$ cat src/rtl/aes_pkg.sv
// rtl/aes_pkg.sv - shared AES types, FSM encoding and ShiftRows index helper
package aes_pkg;

  typedef logic [0:127] state_t;
  typedef logic [7:0]   byte_t;

  // Round-stage FSM encoding.
  localparam logic [1:0] ST_IDLE  = 2'd0;
  localparam logic [1:0] ST_SUB   = 2'd1;
  localparam logic [1:0] ST_SHIFT = 2'd2;

  // Source byte index for output byte (row, col) of ShiftRows / InvShiftRows.
  // Bytes are column-major, so index = 4*col + row = {col, row}.
  function automatic logic [3:0] shift_rows_idx(input logic [1:0] row,
                                                input logic [1:0] col,
                                                input logic       inv);
    logic [1:0] src_col;
    src_col = inv ? (col - row) : (col + row);
    return {src_col, row};
  endfunction

endpackage

$ cat src/rtl/aes_sbox.sv
// rtl/aes_sbox.sv - combinational AES S-box; inverse table only with SUB_SHIFT_INV_CIPHER_EN
module aes_sbox
  import aes_pkg::*;
(
`ifdef SUB_SHIFT_INV_CIPHER_EN
  input  logic  inv,
`endif
  input  byte_t din,
  output byte_t dout
);

  localparam logic [0:2047] FWD_TABLE = {
    128'h637c777bf26b6fc53001672bfed7ab76, 128'hca82c97dfa5947f0add4a2af9ca472c0,
    128'hb7fd9326363ff7cc34a5e5f171d83115, 128'h04c723c31896059a071280e2eb27b275,
    128'h09832c1a1b6e5aa0523bd6b329e32f84, 128'h53d100ed20fcb15b6acbbe394a4c58cf,
    128'hd0efaafb434d338545f9027f503c9fa8, 128'h51a3408f929d38f5bcb6da2110fff3d2,
    128'hcd0c13ec5f974417c4a77e3d645d1973, 128'h60814fdc222a908846eeb814de5e0bdb,
    128'he0323a0a4906245cc2d3ac629195e479, 128'he7c8376d8dd54ea96c56f4ea657aae08,
    128'hba78252e1ca6b4c6e8dd741f4bbd8b8a, 128'h703eb5664803f60e613557b986c11d9e,
    128'he1f8981169d98e949b1e87e9ce5528df, 128'h8ca1890dbfe6426841992d0fb054bb16
  };

`ifdef SUB_SHIFT_INV_CIPHER_EN
  localparam logic [0:2047] INV_TABLE = {
    128'h52096ad53036a538bf40a39e81f3d7fb, 128'h7ce339829b2fff87348e4344c4dee9cb,
    128'h547b9432a6c2233dee4c950b42fac34e, 128'h082ea16628d924b2765ba2496d8bd125,
    128'h72f8f66486689816d4a45ccc5d65b692, 128'h6c704850fdedb9da5e154657a78d9d84,
    128'h90d8ab008cbcd30af7e45805b8b34506, 128'hd02c1e8fca3f0f02c1afbd0301138a6b,
    128'h3a9111414f67dcea97f2cfcef0b4e673, 128'h96ac7422e7ad3585e2f937e81c75df6e,
    128'h47f11a711d29c5896fb7620eaa18be1b, 128'hfc563e4bc6d279209adbc0fe78cd5af4,
    128'h1fdda8338807c731b11210592780ec5f, 128'h60517fa919b54a0d2de57a9f93c99cef,
    128'ha0e03b4dae2af5b0c8ebbb3c83539961, 128'h172b047eba77d626e169146355210c7d
  };

  assign dout = inv ? INV_TABLE[8*din +: 8] : FWD_TABLE[8*din +: 8];
`else
  assign dout = FWD_TABLE[8*din +: 8];
`endif

endmodule

$ cat src/rtl/sub_bytes_shift_rows.sv
// rtl/sub_bytes_shift_rows.sv - lane-multiplexed SubBytes + ShiftRows stage; optional SUB_SHIFT_INV_CIPHER_EN
module sub_bytes_shift_rows
  import aes_pkg::*;
#(
  parameter int LANES = 4
) (
  input  logic         clk,
  input  logic         rst,
  input  logic         enableSubShift,
`ifdef SUB_SHIFT_INV_CIPHER_EN
  input  logic         invCipher,
`endif
  input  logic [0:127] state,
  output logic [0:127] stateOut,
  output logic         subShiftBusy,
  output logic         subShiftDone
);

  localparam int NCYC = 16 / LANES;
  localparam int CW   = (NCYC > 1) ? $clog2(NCYC) : 1;
  localparam logic [CW-1:0] LAST_CNT = CW'(NCYC - 1);

  if (!(LANES == 1 || LANES == 2 || LANES == 4 || LANES == 8 || LANES == 16)) begin : g_bad_lanes
    $error("sub_bytes_shift_rows: LANES must be 1, 2, 4, 8 or 16");
  end

  logic [1:0]    fsm;
  logic [CW-1:0] cnt;
  state_t        work;
  state_t        shifted;
  logic          inv_sel;
  logic [3:0]    lane_idx [LANES];
  byte_t         lane_out [LANES];

`ifdef SUB_SHIFT_INV_CIPHER_EN
  logic inv_q;

  // Direction is latched with the start request and held for the whole operation.
  always_ff @(posedge clk) begin
    if (rst) begin
      inv_q <= 1'b0;
    end else if (fsm == ST_IDLE && enableSubShift) begin
      inv_q <= invCipher;
    end
  end

  assign inv_sel = inv_q;
`else
  assign inv_sel = 1'b0;
`endif

  // Each lane substitutes one byte of the current chunk of LANES bytes.
  for (genvar l = 0; l < LANES; l++) begin : g_lane
    assign lane_idx[l] = 4'(int'(cnt) * LANES + l);
    aes_sbox u_sbox (
`ifdef SUB_SHIFT_INV_CIPHER_EN
      .inv  (inv_sel),
`endif
      .din  (work[8*lane_idx[l] +: 8]),
      .dout (lane_out[l])
    );
  end

  // Row rotation of the fully substituted state, forward or inverse.
  always_comb begin
    shifted = '0;
    for (int c = 0; c < 4; c++) begin
      for (int r = 0; r < 4; r++) begin
        shifted[8*(4*c + r) +: 8] = work[8*shift_rows_idx(2'(r), 2'(c), inv_sel) +: 8];
      end
    end
  end

  // Control FSM: capture, substitute in place chunk by chunk, then publish shifted result.
  always_ff @(posedge clk) begin
    if (rst) begin
      fsm          <= ST_IDLE;
      cnt          <= '0;
      work         <= '0;
      stateOut     <= '0;
      subShiftBusy <= 1'b0;
      subShiftDone <= 1'b0;
    end else begin
      subShiftDone <= 1'b0;
      case (fsm)
        ST_IDLE: begin
          if (enableSubShift) begin
            work         <= state;
            cnt          <= '0;
            subShiftBusy <= 1'b1;
            fsm          <= ST_SUB;
          end
        end
        ST_SUB: begin
          for (int l = 0; l < LANES; l++) begin
            work[8*lane_idx[l] +: 8] <= lane_out[l];
          end
          cnt <= cnt + 1'b1;
          if (cnt == LAST_CNT) begin
            fsm <= ST_SHIFT;
          end
        end
        ST_SHIFT: begin
          stateOut     <= shifted;
          subShiftDone <= 1'b1;
          subShiftBusy <= 1'b0;
          fsm          <= ST_IDLE;
        end
        default: begin
          fsm <= ST_IDLE;
        end
      endcase
    end
  end

endmodule
$ cat config.mk
export PLATFORM = ihp-sg13g2
export DESIGN_NAME = sub_bytes_shift_rows
export DESIGN_NICKNAME = d
export VERILOG_FILES = /design/src/rtl/aes_pkg.sv /design/src/rtl/aes_sbox.sv /design/src/rtl/sub_bytes_shift_rows.sv
export SDC_FILE = /design/constraint.sdc
export NUM_CORES = 1
export LEC_CHECK = 0
export BUFFER_PORTS_ARGS = -buffer_cell sg13g2_buf_2
export CORE_MARGIN = 20
export CORE_UTILIZATION = 45
export CTS_BUF_LIST = sg13g2_buf_8
export DETAILED_ROUTE_END_ITERATION = 6
export GPL_ROUTABILITY_DRIVEN = 1
export SYNTH_ARGS = -nofsm -noshare
export SYNTH_HDL_FRONTEND = slang
export SYNTH_SLANG_ARGS = --single-unit
$ cat constraint.sdc
create_clock -name clk -period 4.7 [get_ports clk]
set_input_delay 0.705 -clock clk [delete_from_list [all_inputs] [get_ports clk]]
set_output_delay 0.705 -clock clk [all_outputs]
set_load 0.05 [all_outputs]
# Word-level counts from Yosys, hierarchy flattened
# Cells that the tools add are included.
[word_totals] register_bits=262 in_bits=131 out_inout_bits=130 wordCells=63
[classes] n_addsub=8 eq_ne=5 n_shift=16 n_mux=14 bitwise=8 reduce_logical=6
[op_table] op="indexed part select 2048 x 33 -> 2049 bit (first input constant)" n=4
[op_table] op="variable shift 129 x 34 -> 128 bit (first input constant)" n=4
[op_table] op="indexed part select 128 x 33 -> 129 bit" n=4
[op_table] op="indexed part select 129 x 34 -> 128 bit" n=4
[op_table] op="bitwise mux 128 bit" n=4
[op_table] op="one-hot mux 128 bit (2 select lines)" n=1
[op_table] op="negator 33 -> 34 bit" n=4
[op_table] op="NOT 11 -> 33 bit" n=4
[op_table] op="NOT 7 -> 33 bit" n=4
[op_table] op="2-to-1 mux 128 bit" n=1
[op_table] op="adder 4 x 2 -> 4 bit (second input constant)" n=2
[op_table] op="one-hot mux 2 bit (2 select lines)" n=2
[op_table] op="2-to-1 mux 2 bit" n=3
[op_table] op="AND reduction 2 bit" n=3
[op_table] op="adder 4 x 1 -> 4 bit (second input constant)" n=1
[op_table] op="equality test 2 bit (second input constant)" n=2
[op_table] op="!= test 2 bit (second input constant)" n=2
[op_table] op="nonzero test 2 bit" n=2
[op_table] op="adder 2 x 1 -> 2 bit (second input constant)" n=1
[op_table] op="equality test 2 x 1 -> 1 bit (second input constant)" n=1
[op_table] op="zero test 2 bit" n=1
[op_table] op="2-to-1 mux 1 bit" n=2
[op_table] op="one-hot mux 1 bit (2 select lines)" n=1

# Longest topological paths before layout
# Gate-level depths: netlist of run 1.
[logic_depth] word_depth=10 depth_mapped=15

# Modules after synthesis
# A second synthesis of run 1 with hierarchy kept.
[hier_totals] cells_unflattened=3626 area_unflattened_um2=49469.1
[modules_own_cells] module="aes_sbox" n_inst=4 cells_per_inst=627 area_per_inst_um2=6838.8 seq_area_each_um2=0.0
[modules_own_cells] module="sub_bytes_shift_rows" n_inst=1 cells_per_inst=1118 area_per_inst_um2=22113.8 seq_area_each_um2=12835.1

# Worst setup path before layout of run 1
# Ideal clock, no wire load.
[synth_path] path_type="reg-to-reg" startpoint="register cnt[0]" endpoint="register work[120]" setup_time_ns=0.138 arrival_ns=1.622 required_time_ns=4.562 path_slack_ns=2.940 stages_incl_launch_ff=15 period_less_slack_ns=1.760 cell_sequence="dfrbpq_1 > buf_8 > buf_16 > mux4_1 > buf_4 > buf_8 > nor2b_1 > buf_8 > nor3_1 > a221oi_1 > a21oi_1 > or4_1 > a21o_1 > buf_2 > a221oi_1"
[synth_between] elab_chain_len=10 word_cells_on_any_way=36 cone_classes="add/sub (7); shift (16); mux (5); bitwise (8)"
[synth_lines] item="start: declaration" line="sub_bytes_shift_rows.sv:28" source="logic [CW-1:0] cnt;"
[synth_lines] item="start signal: assignment" line="sub_bytes_shift_rows.sv:98" source="cnt <= cnt + 1'b1;"
[synth_lines] item="adder 4 x 1 -> 4 bit / NOT 7 -> 33 bit (equally long branches)" line="sub_bytes_shift_rows.sv:54, sub_bytes_shift_rows.sv:59, sub_bytes_shift_rows.sv:96"
[synth_lines] item="NOT 7 -> 33 bit (implied by the code) / indexed part select 128 x 33 -> 129 bit (equally long branches)" line="sub_bytes_shift_rows.sv:59, sub_bytes_shift_rows.sv:96"
[synth_lines] item="indexed part select 128 x 33 -> 129 bit / NOT 11 -> 33 bit (equally long branches)" line="sub_bytes_shift_rows.sv:59, aes_sbox.sv:37"
[synth_lines] item="NOT 11 -> 33 bit (implied by the code) / indexed part select 2048 x 33 -> 2049 bit (equally long branches)" line="aes_sbox.sv:37" source="assign dout = FWD_TABLE[8*din +: 8];"
[synth_lines] item="indexed part select 2048 x 33 -> 2049 bit / indexed part select 129 x 34 -> 128 bit (equally long branches)" line="aes_sbox.sv:37, sub_bytes_shift_rows.sv:96"
[synth_lines] item="indexed part select 129 x 34 -> 128 bit / bitwise mux 128 bit (equally long branches)" line="sub_bytes_shift_rows.sv:96" source="work[8*lane_idx[l] +: 8] <= lane_out[l];"
[synth_lines] item="bitwise mux 128 bit (2 in a row)" line="sub_bytes_shift_rows.sv:96"
[synth_lines] item="bitwise mux 128 bit (*)" line="sub_bytes_shift_rows.sv:96"
[synth_lines] item="one-hot mux 128 bit (2 select lines) (*)" line="sub_bytes_shift_rows.sv:85" source="case (fsm)"
[synth_lines] item="end signal: assignment" line="sub_bytes_shift_rows.sv:88" source="work <= state;"
[synth_lines] item="end signal: indexed assignment" line="sub_bytes_shift_rows.sv:96"
[synth_lines] item="end: declaration" line="sub_bytes_shift_rows.sv:29" source="state_t work;"
# Mark *: on every way between the ends. The rest lies on a longest branch, timed or not.
# A chain may end at the register's enable or synchronous reset.

# Final worst setup path of run 1
[layout_path] startpoint="register cnt[0]" endpoint="register work[48]"
# Same word-level chain as after synthesis.

==> results of run 1 <==
-- power by group --
group | internal (uW) | switching, uW
Clock | 786 | 631
Combinational | 1080 | 2290
Sequential | 3140 | 75.6
Total | 5000 | 2990
-- layout by cell type, fill, tap and decap left out, drive strengths merged --
master / count
buf: 877
o21ai: 571
a21oi: 294
a22oi: 286
a221oi: 264
dfrbpq: 262
tiehi: 262
inv: 262
nand2: 221
nor2: 189
nand3: 126
nand2b: 116
nor2b: 96
or2: 84
nor3: 75
a21o: 63
mux4: 60
and2: 55
nand4: 37
nor4: 28
nand3b: 26
mux2: 22
xnor2: 18
and3: 16
or3: 9
and4: 9
xor2: 2
or4: 2
-- final cells by class --
class	count	area, um2	area share
multi-input cells	2669	28300	0.543
flip-flops and latches	262	12800	0.246
repair buffers	827	6480	0.124
tie cells	262	1900	0.0365
inverters	258	1420	0.0272
clock buffers	50	1180	0.0226
clock inverters	4	27.2	0.000522
-- worst reg2reg max path, delay by kind of cell (launching register included) --
family | cells | stage delay [ns]
compound gates | 4 | 0.73
buf+inv | 5 | 1.20
flops | 1 | 0.43
mux | 3 | 0.66
simple gates | 1 | 0.35
-- per-stage QoR --
step | std cells | hold WS, ns | worst slack (ns) | area, um2
final | 4332 | 0.316 | 1.16 | 52200
after CTS | 4332 | 0.316 | 1.30 | 52200
after floorplan | 4055 | 0.287 | 2.94 | 52500
after global routing | 4332 | 0.327 | 1.04 | 52200
after detailed placement | 4278 | 0.305 | 1.32 | 50900
after global placement | 4278 | 0.303 | 1.31 | 50900
-- sequential cells by signal, indices dropped and copies added, names as in the netlist --
register,flops
stateOut,128
work,128
cnt,2
fsm,2
subShiftBusy,1
subShiftDone,1
-- path summary, 6_finish.rpt --
| check | from | to | slack (ns) |
|---|---|---|---|
| hold / removal | stateOut[53]$_SDFFE_PP0P_ | stateOut[53]$_SDFFE_PP0P_ | 0.32 |
| setup reg to reg | cnt[0]$_SDFFE_PP0P_ | work[48]$_SDFFE_PP0P_ | 1.16 |
| hold reg to reg | stateOut[53]$_SDFFE_PP0P_ | stateOut[53]$_SDFFE_PP0P_ | 0.32 |
| setup / recovery | cnt[0]$_SDFFE_PP0P_ | work[48]$_SDFFE_PP0P_ | 1.16 |
-- cells in the mapped netlist (11+ instances only) --
| cell type | count | share of area |
|---|---|---|
| xnor2_1 | 18 | 0.0052 |
| a21o_1 | 63 | 0.016 |
| nor2_1 | 175 | 0.025 |
| dfrbpq_1 | 262 | 0.25 |
| nand3_1 | 126 | 0.023 |
| nand2_2 | 11 | 0.0024 |
| a22oi_1 | 286 | 0.061 |
| nor4_1 | 28 | 0.0060 |
| and3_1 | 16 | 0.0040 |
| mux4_1 | 60 | 0.045 |
| nor3_1 | 70 | 0.013 |
| a21oi_1 | 290 | 0.052 |
| or2_1 | 84 | 0.015 |
| nand2_1 | 210 | 0.030 |
| nand3b_1 | 26 | 0.0065 |
| buf_16 | 12 | 0.011 |
| a221oi_1 | 264 | 0.076 |
| nor2_2 | 14 | 0.0030 |
| buf_2 | 191 | 0.034 |
| buf_1 | 159 | 0.023 |
| buf_8 | 116 | 0.054 |
| mux2_1 | 22 | 0.0079 |
| nand2b_1 | 112 | 0.020 |
| buf_4 | 126 | 0.036 |
| inv_1 | 255 | 0.027 |
| and2_1 | 55 | 0.0099 |
| nor2b_2 | 19 | 0.0048 |
| nor2b_1 | 77 | 0.014 |
| o21ai_1 | 571 | 0.10 |
| nand4_1 | 37 | 0.0080 |
-- per-layer routing --
| metal | routed length [um] | part of all wire | track usage | up-vias |
|---|---|---|---|---|
| Metal1 | - | - | - | 14664 |
| Metal2 | 65800 | 0.39 | 0.320 | 15085 |
| Metal3 | 76900 | 0.46 | 0.251 | 2908 |
| Metal4 | 20900 | 0.12 | 0.0223 | 355 |
| Metal5 | 4590 | 0.027 | 0.00957 | - |
-- cells by family (layout without fill, tap and decap cells) --
kind of cell           Yosys count  after routing  share of synthesized area
AO/OA/AOI/OAI                 1478           1478                      0.309
AND/OR/NAND/NOR               1089           1089                      0.192
buffers and inverters          862           1139                      0.186
flip-flops                     262            262                      0.254
multiplexers                    82             82                     0.0531
XOR/XNOR                        20             20                    0.00574
other                            1            262                   0.000144
==> flow_metrics.py, run 1 <==
metrics = {
    "clocking": {
        "postCtsHoldBufs": 0,
        "cts-htree-levels": 3,
        "post_cts_resized": 0,
        "clkTransAtPathRegs_ns": 0.03,
        "numCtsBuffers": 43,
        "cts_tree": "done",
        "cts_buffer_depth": 3,
        "cts_root_buf": "buf_8",
        "cts_setup_buffers": 0,
        "cts_sinks": 262,
        "clk_latency_ns": 0.32,
    },
    "place": {
        "hpwl_mm": 136,
        "portBuffers": 260,
        "place.gp.congestion": 0.679,
    },
    "yosys": {
        "synth.distinct_cells": 40,
        "synth_top_flop_cell": "dfrbpq_1",
        "synth_area_per_cell_um2": 13.3,
        "synth-warning-count": 1,
        "synth_area_mm2": 0.0506,
        "synth-seq-area-share": 0.254,
        "ys_seq_elements": 262,
        "syn_inst": 3794,
    },
    "setup_path": {
        "cp.depth": 13,
        "arrival_ns": 3.71,
        "worstPathRequired_ns": 4.87,
        "crit_family": "buffers and inverters",
        "max_stage_delay_ns": 0.43,
        "crit_type": "reg -> reg",
        "slowest_stage": "dfrbpq_1",
        "crit_chain": "buf_1 -> mux4_1 -> buf_1 -> buf_2 -> buf_1 -> buf_1 -> nand2_1 -> o21ai_1 -> a221oi_1 -> mux2_1 -> a21o_1 -> mux2_1 -> a221oi_1",
        "cp_num_buf_inv": 5,
        "end_kind": "flip-flop",
        "startpoint_type": "flip-flop",
        "r2r_cells": 13,
        "path_max_fanout": 8,
        "critPathMostFrequentCell": "buf_1",
    },
    "outcome": {
        "status": "finished clean",
    },
    "floorplan": {
        "fp-row-count": 87,
        "io_pins": 261,
        "dieHeight_um": 375,
        "coreArea_mm2": 0.110,
        "dieArea_mm2": 0.141,
        "start_util": 0.459,
        "die_w_um": 375,
        "taps": 0,
    },
    "cells_and_area": {
        "layout-drive-gt1-share": 0.0868,
        "nFillCells": 6883,
        "diodes": 0,
        "fin_nets": 4454,
        "utilization": 0.473,
        "areaGrowthSynthToFinish_pct": 3.14,
    },
    "routing": {
        "wl_mm": 168,
        "firstDrtPassIters": 5,
        "drtAntennaViolNets": 0,
        "wl_per_cell_um": 38.8,
        "avgViaCountPerCell": 7.62,
        "drt_iter0_drc": 4007,
        "vias": 33012,
        "drc": 0,
    },
    "global_route": {
        "grt_usage": 0.149,
        "antenna_found_initial": 1,
        "grt_pass1_vias": 31364,
        "grt_overflow": 0,
        "grt_max_degree": 9,
        "grt_pass1_wl_mm": 243,
    },
    "timing": {
        "drv_slew": 0,
        "skew_ns": 0.0167,
        "rsz0062_at_grt": "false",
        "finalSetupViolCount": 0,
        "hold_violations": 0,
        "slew_headroom": 0.566,
        "timing.setup.tns_ns": 0,
        "worst_pin_slew_ns": 1.09,
        "min_period_ns": 3.54,
        "fin_crit_sh": 0.752,
        "fmax_mhz": 283,
        "drv_fanout": 0,
    },
    "power": {
        "power.density_mw_per_mm2": 153,
        "ir_drop_mv": 8.10,
        "total_power_uw": 8000,
        "p_leak_uw": 3.80,
    },
    "worst_hold_path": {
        "hp-class": "reg -> reg",
        "hold_path_depth": 2,
    },
    "flow_run": {
        "drv_cap": 0,
    },
}
No activity file was read; power rests on OpenSTA's default activity.
==> inputs of run 2 (changes only) <==
--- a/config.mk
+++ b/config.mk
@@ -5,6 +5,7 @@
 export SDC_FILE = /design/constraint.sdc
 export NUM_CORES = 1
 export LEC_CHECK = 0
+export ABC_AREA = 1
 export BUFFER_PORTS_ARGS = -buffer_cell sg13g2_buf_2
 export CORE_MARGIN = 20
 export CORE_UTILIZATION = 45
==> constraint.sdc (replaced) <==
create_clock -name clk -period 3.4 [get_ports clk]
set_input_delay 0.51 -clock clk [delete_from_list [all_inputs] [get_ports clk]]
set_output_delay 0.51 -clock clk [all_outputs]
set_load 0.05 [all_outputs]
==> run 2 against run 1 <==
  * Clock skew is 0.0045 ns higher
  * Maximum frequency up 18%
  * Power is 33% higher
  * Largest cell class unchanged
==> flow_metrics.py, run 2 <==
metrics = {
    "outcome": {
        "status": "finished clean",
    },
    "yosys": {
        "syn_inst": 3947,
        "synth_area_per_cell_um2": 11.5,
        "synth.top_cell.area_share": 0.283,
        "synth_area_mm2": 0.0453,
        "yosysMostFrequentCell": "nand2_1",
        "synth.distinct_cells": 33,
        "synth-warning-count": 1,
        "synth_top_flop_cell": "dfrbpq_1",
        "synth.area.top_cells": "dfrbpq_1 28%, nand2_1 16%, a21oi_1 11%",
        "synth_common_cells": "978 x nand2_1, 535 x a21oi_1, 416 x o21ai_1",
        "synth-seq-area-share": 0.283,
        "ys_seq_elements": 262,
        "synth_top_area_cell": "dfrbpq_1",
    },
    "floorplan": {
        "dieArea_mm2": 0.128,
        "start_util": 0.456,
        "coreArea_mm2": 0.0994,
        "fp-row-count": 83,
        "dieHeight_um": 357,
        "taps": 0,
        "io_pins": 261,
        "die_w_um": 357,
    },
    "setup_path": {
        "crit_family": "simple AND/OR/NAND/NOR gates",
        "r2r_cells": 15,
        "worstPathRequired_ns": 3.58,
        "slowest_stage": "nor2_1",
        "max_stage_delay_ns": 0.36,
        "critPathMostFrequentCell": "nand2_1",
        "startpoint_type": "flip-flop",
        "crit_chain": "buf_1 -> inv_4 -> nor2_1 -> nand2_1 -> nand2_1 -> nor2_1 -> nand2_1 -> nand2_1 -> nor2_1 -> o21ai_1 -> nand2_1 -> nand2_1 -> nand2_2 -> nand3_1 -> a21oi_1",
        "regToRegStartpoint": "cnt[0]$_SDFFE_PP0P_",
        "cp_num_buf_inv": 2,
        "rrSetupSlack_ns": 0.39,
        "crit_type": "reg -> reg",
        "path_max_fanout": 8,
        "end_kind": "flip-flop",
        "rr_endpoint": "work[20]$_SDFFE_PP0P_",
        "arrival_ns": 3.19,
    },
    "power": {
        "power_frac_seq": 0.422,
        "p_int_uw": 6600,
        "total_power_uw": 10700,
        "clock_power_share": 0.187,
        "power.density_mw_per_mm2": 219,
        "ir_drop_mv": 7.78,
        "p_comb_frac": 0.391,
        "switching_share": 0.380,
        "p_switching_uw": 4060,
        "p_leak_uw": 3.30,
    },
    "clocking": {
        "postCtsHoldBufs": 0,
        "numCtsBuffers": 43,
        "clkTransAtPathRegs_ns": 0.03,
        "cts-htree-levels": 3,
        "cts_setup_buffers": 0,
        "cts_sinks": 262,
        "cts_buffer_depth": 3,
        "cts_tree": "done",
        "cts_root_buf": "buf_8",
        "clk_latency_ns": 0.33,
        "post_cts_resized": 0,
    },
    "routing": {
        "drtAntennaViolNets": 0,
        "wl_per_cell_um": 33.6,
        "drc": 0,
        "wl_mm": 152,
        "vias": 29968,
        "firstDrtPassIters": 6,
        "drt_iter0_drc": 3054,
        "avgViaCountPerCell": 6.62,
    },
    "global_route": {
        "grt_overflow": 0,
        "grt_max_degree": 9,
        "antenna_found_initial": 0,
        "grt_pass1_wl_mm": 217,
        "grt_pass1_vias": 28559,
        "grt_usage": 0.150,
    },
    "timing": {
        "drv_fanout": 0,
        "min_period_ns": 3.01,
        "slew_headroom": 0.739,
        "skew_ns": 0.0213,
        "final.setup.worst_slack_ns": 0.391,
        "drv_slew": 0,
        "hold_violations": 0,
        "worst_pin_slew_ns": 0.654,
        "rsz0062_at_grt": "false",
        "fin_crit_sh": 0.885,
        "finalSetupViolCount": 0,
        "hold-worst-slack_ns": 0.296,
        "timing.setup.tns_ns": 0,
        "fmax_mhz": 332,
    },
    "cells_and_area": {
        "layout_common_cells": "978 x nand2_1, 535 x a21oi_1, 416 x o21ai_1",
        "fin_nets": 4646,
        "diodes": 0,
        "areaGrowthSynthToFinish_pct": 7.34,
        "nFillCells": 6428,
        "layout-drive-gt1-share": 0.142,
        "reg_top3": "stateOut x128, work x128",
        "final_common_cell": "nand2_1",
    },
    "worst_hold_path": {
        "hold_end": "stateOut[31]$_SDFFE_PP0P_",
        "min-delay-start": "stateOut[31]$_SDFFE_PP0P_",
        "hold_path_depth": 2,
        "hp-class": "reg -> reg",
    },
    "place": {
        "place.gp.congestion": 0.685,
        "hpwl_mm": 125,
        "portBuffers": 260,
        "pre_cts_slack_ns": 0.524,
    },
    "flow_run": {
        "drv_cap": 0,
    },
}
==> run 2: cell count changes after synthesis, moves of 65 or more <==
cell / previous run / this run
nand2_1: 210 / 978
a22oi_1: 286 / 22
a221oi_1: 264 / 1
a21oi_1: 290 / 535
nand3_1: 126 / 345
nand2_2: 11 / 177
o21ai_1: 571 / 416
nor2_1: 175 / 302
buf_2: 191 / 72
or2_1: 84 / 2
nand2b_1: 112 / 42
nor2_2: 14 / 79
==> run 2: power by group through the flow <==
stage          clock [uW]  combinational, uW  sequential [uW]
2_1_floorplan           0               3120             4460
3_3_place_gp            0               4010             4540
3_5_place_dp            0               3950             4540
4_1_cts              1990               3970             4500
5_1_grt              2120               4440             4510
6_report             1990               4170             4500
==> run 2: worst max path at each step <==
stage	slack, ns	cells after the start	end	from
final	0.39	15	work[20]$_SDFFE_PP0P_	cnt[0]$_SDFFE_PP0P_
after global routing	0.21	19	work[91]$_SDFFE_PP0P_	cnt[0]$_SDFFE_PP0P_
after CTS	0.49	19	work[24]$_SDFFE_PP0P_	cnt[0]$_SDFFE_PP0P_
after detailed placement	0.52	19	work[91]$_SDFFE_PP0P_	cnt[0]$_SDFFE_PP0P_
after global placement	0.55	18	work[44]$_SDFFE_PP0P_	cnt[0]$_SDFFE_PP0P_
after floorplan	1.62	22	work[7]$_SDFFE_PP0P_	cnt[0]$_SDFFE_PP0P_
==> run 2: tightest hold or removal path, stage by stage (launching register included) <==
cell      delay, ns
dfrbpq_1       0.18
inv_1          0.03
o21ai_1        0.05
==> run 2: layout make-up <==
type | count | area, um2 | area share
sequential | 262 | 12800 | 0.264
timing repair buffer | 599 | 4830 | 0.0993
inverter | 308 | 1840 | 0.0377
clock inverter | 4 | 21.8 | 0.000448
tie | 262 | 1900 | 0.0391
multi-input combinational | 3039 | 26000 | 0.535
clock buffer | 51 | 1200 | 0.0247
==> run 2: cell families (layout without fill, tap and decap cells) <==
logic type,count (synthesis),after routing,share of synthesized area
other cells,1,262,0.000160
flops,262,262,0.283
compound gates,1001,1001,0.204
buf+inv,645,962,0.143
simple gates,2038,2038,0.370
==> run 2: stage by stage <==
stage                     instance area [um2]   util  instances
after floorplan                         47200      -       4208
after global placement                  47400  0.477       4470
after detailed placement                47400  0.477       4470
after CTS                               48600  0.489       4525
after global routing                    48600  0.489       4525
final                                   48600  0.489       4525
==> run 2: layer usage <==
layer,vias to the layer above,wire length (um),GRT usage,share of wire
Metal3,2323,70800,0.257,0.47
Metal2,13437,59800,0.321,0.39
Metal1,13867,-,-,-
Metal4,341,17600,0.0224,0.12
Metal5,-,3880,0.00773,0.026
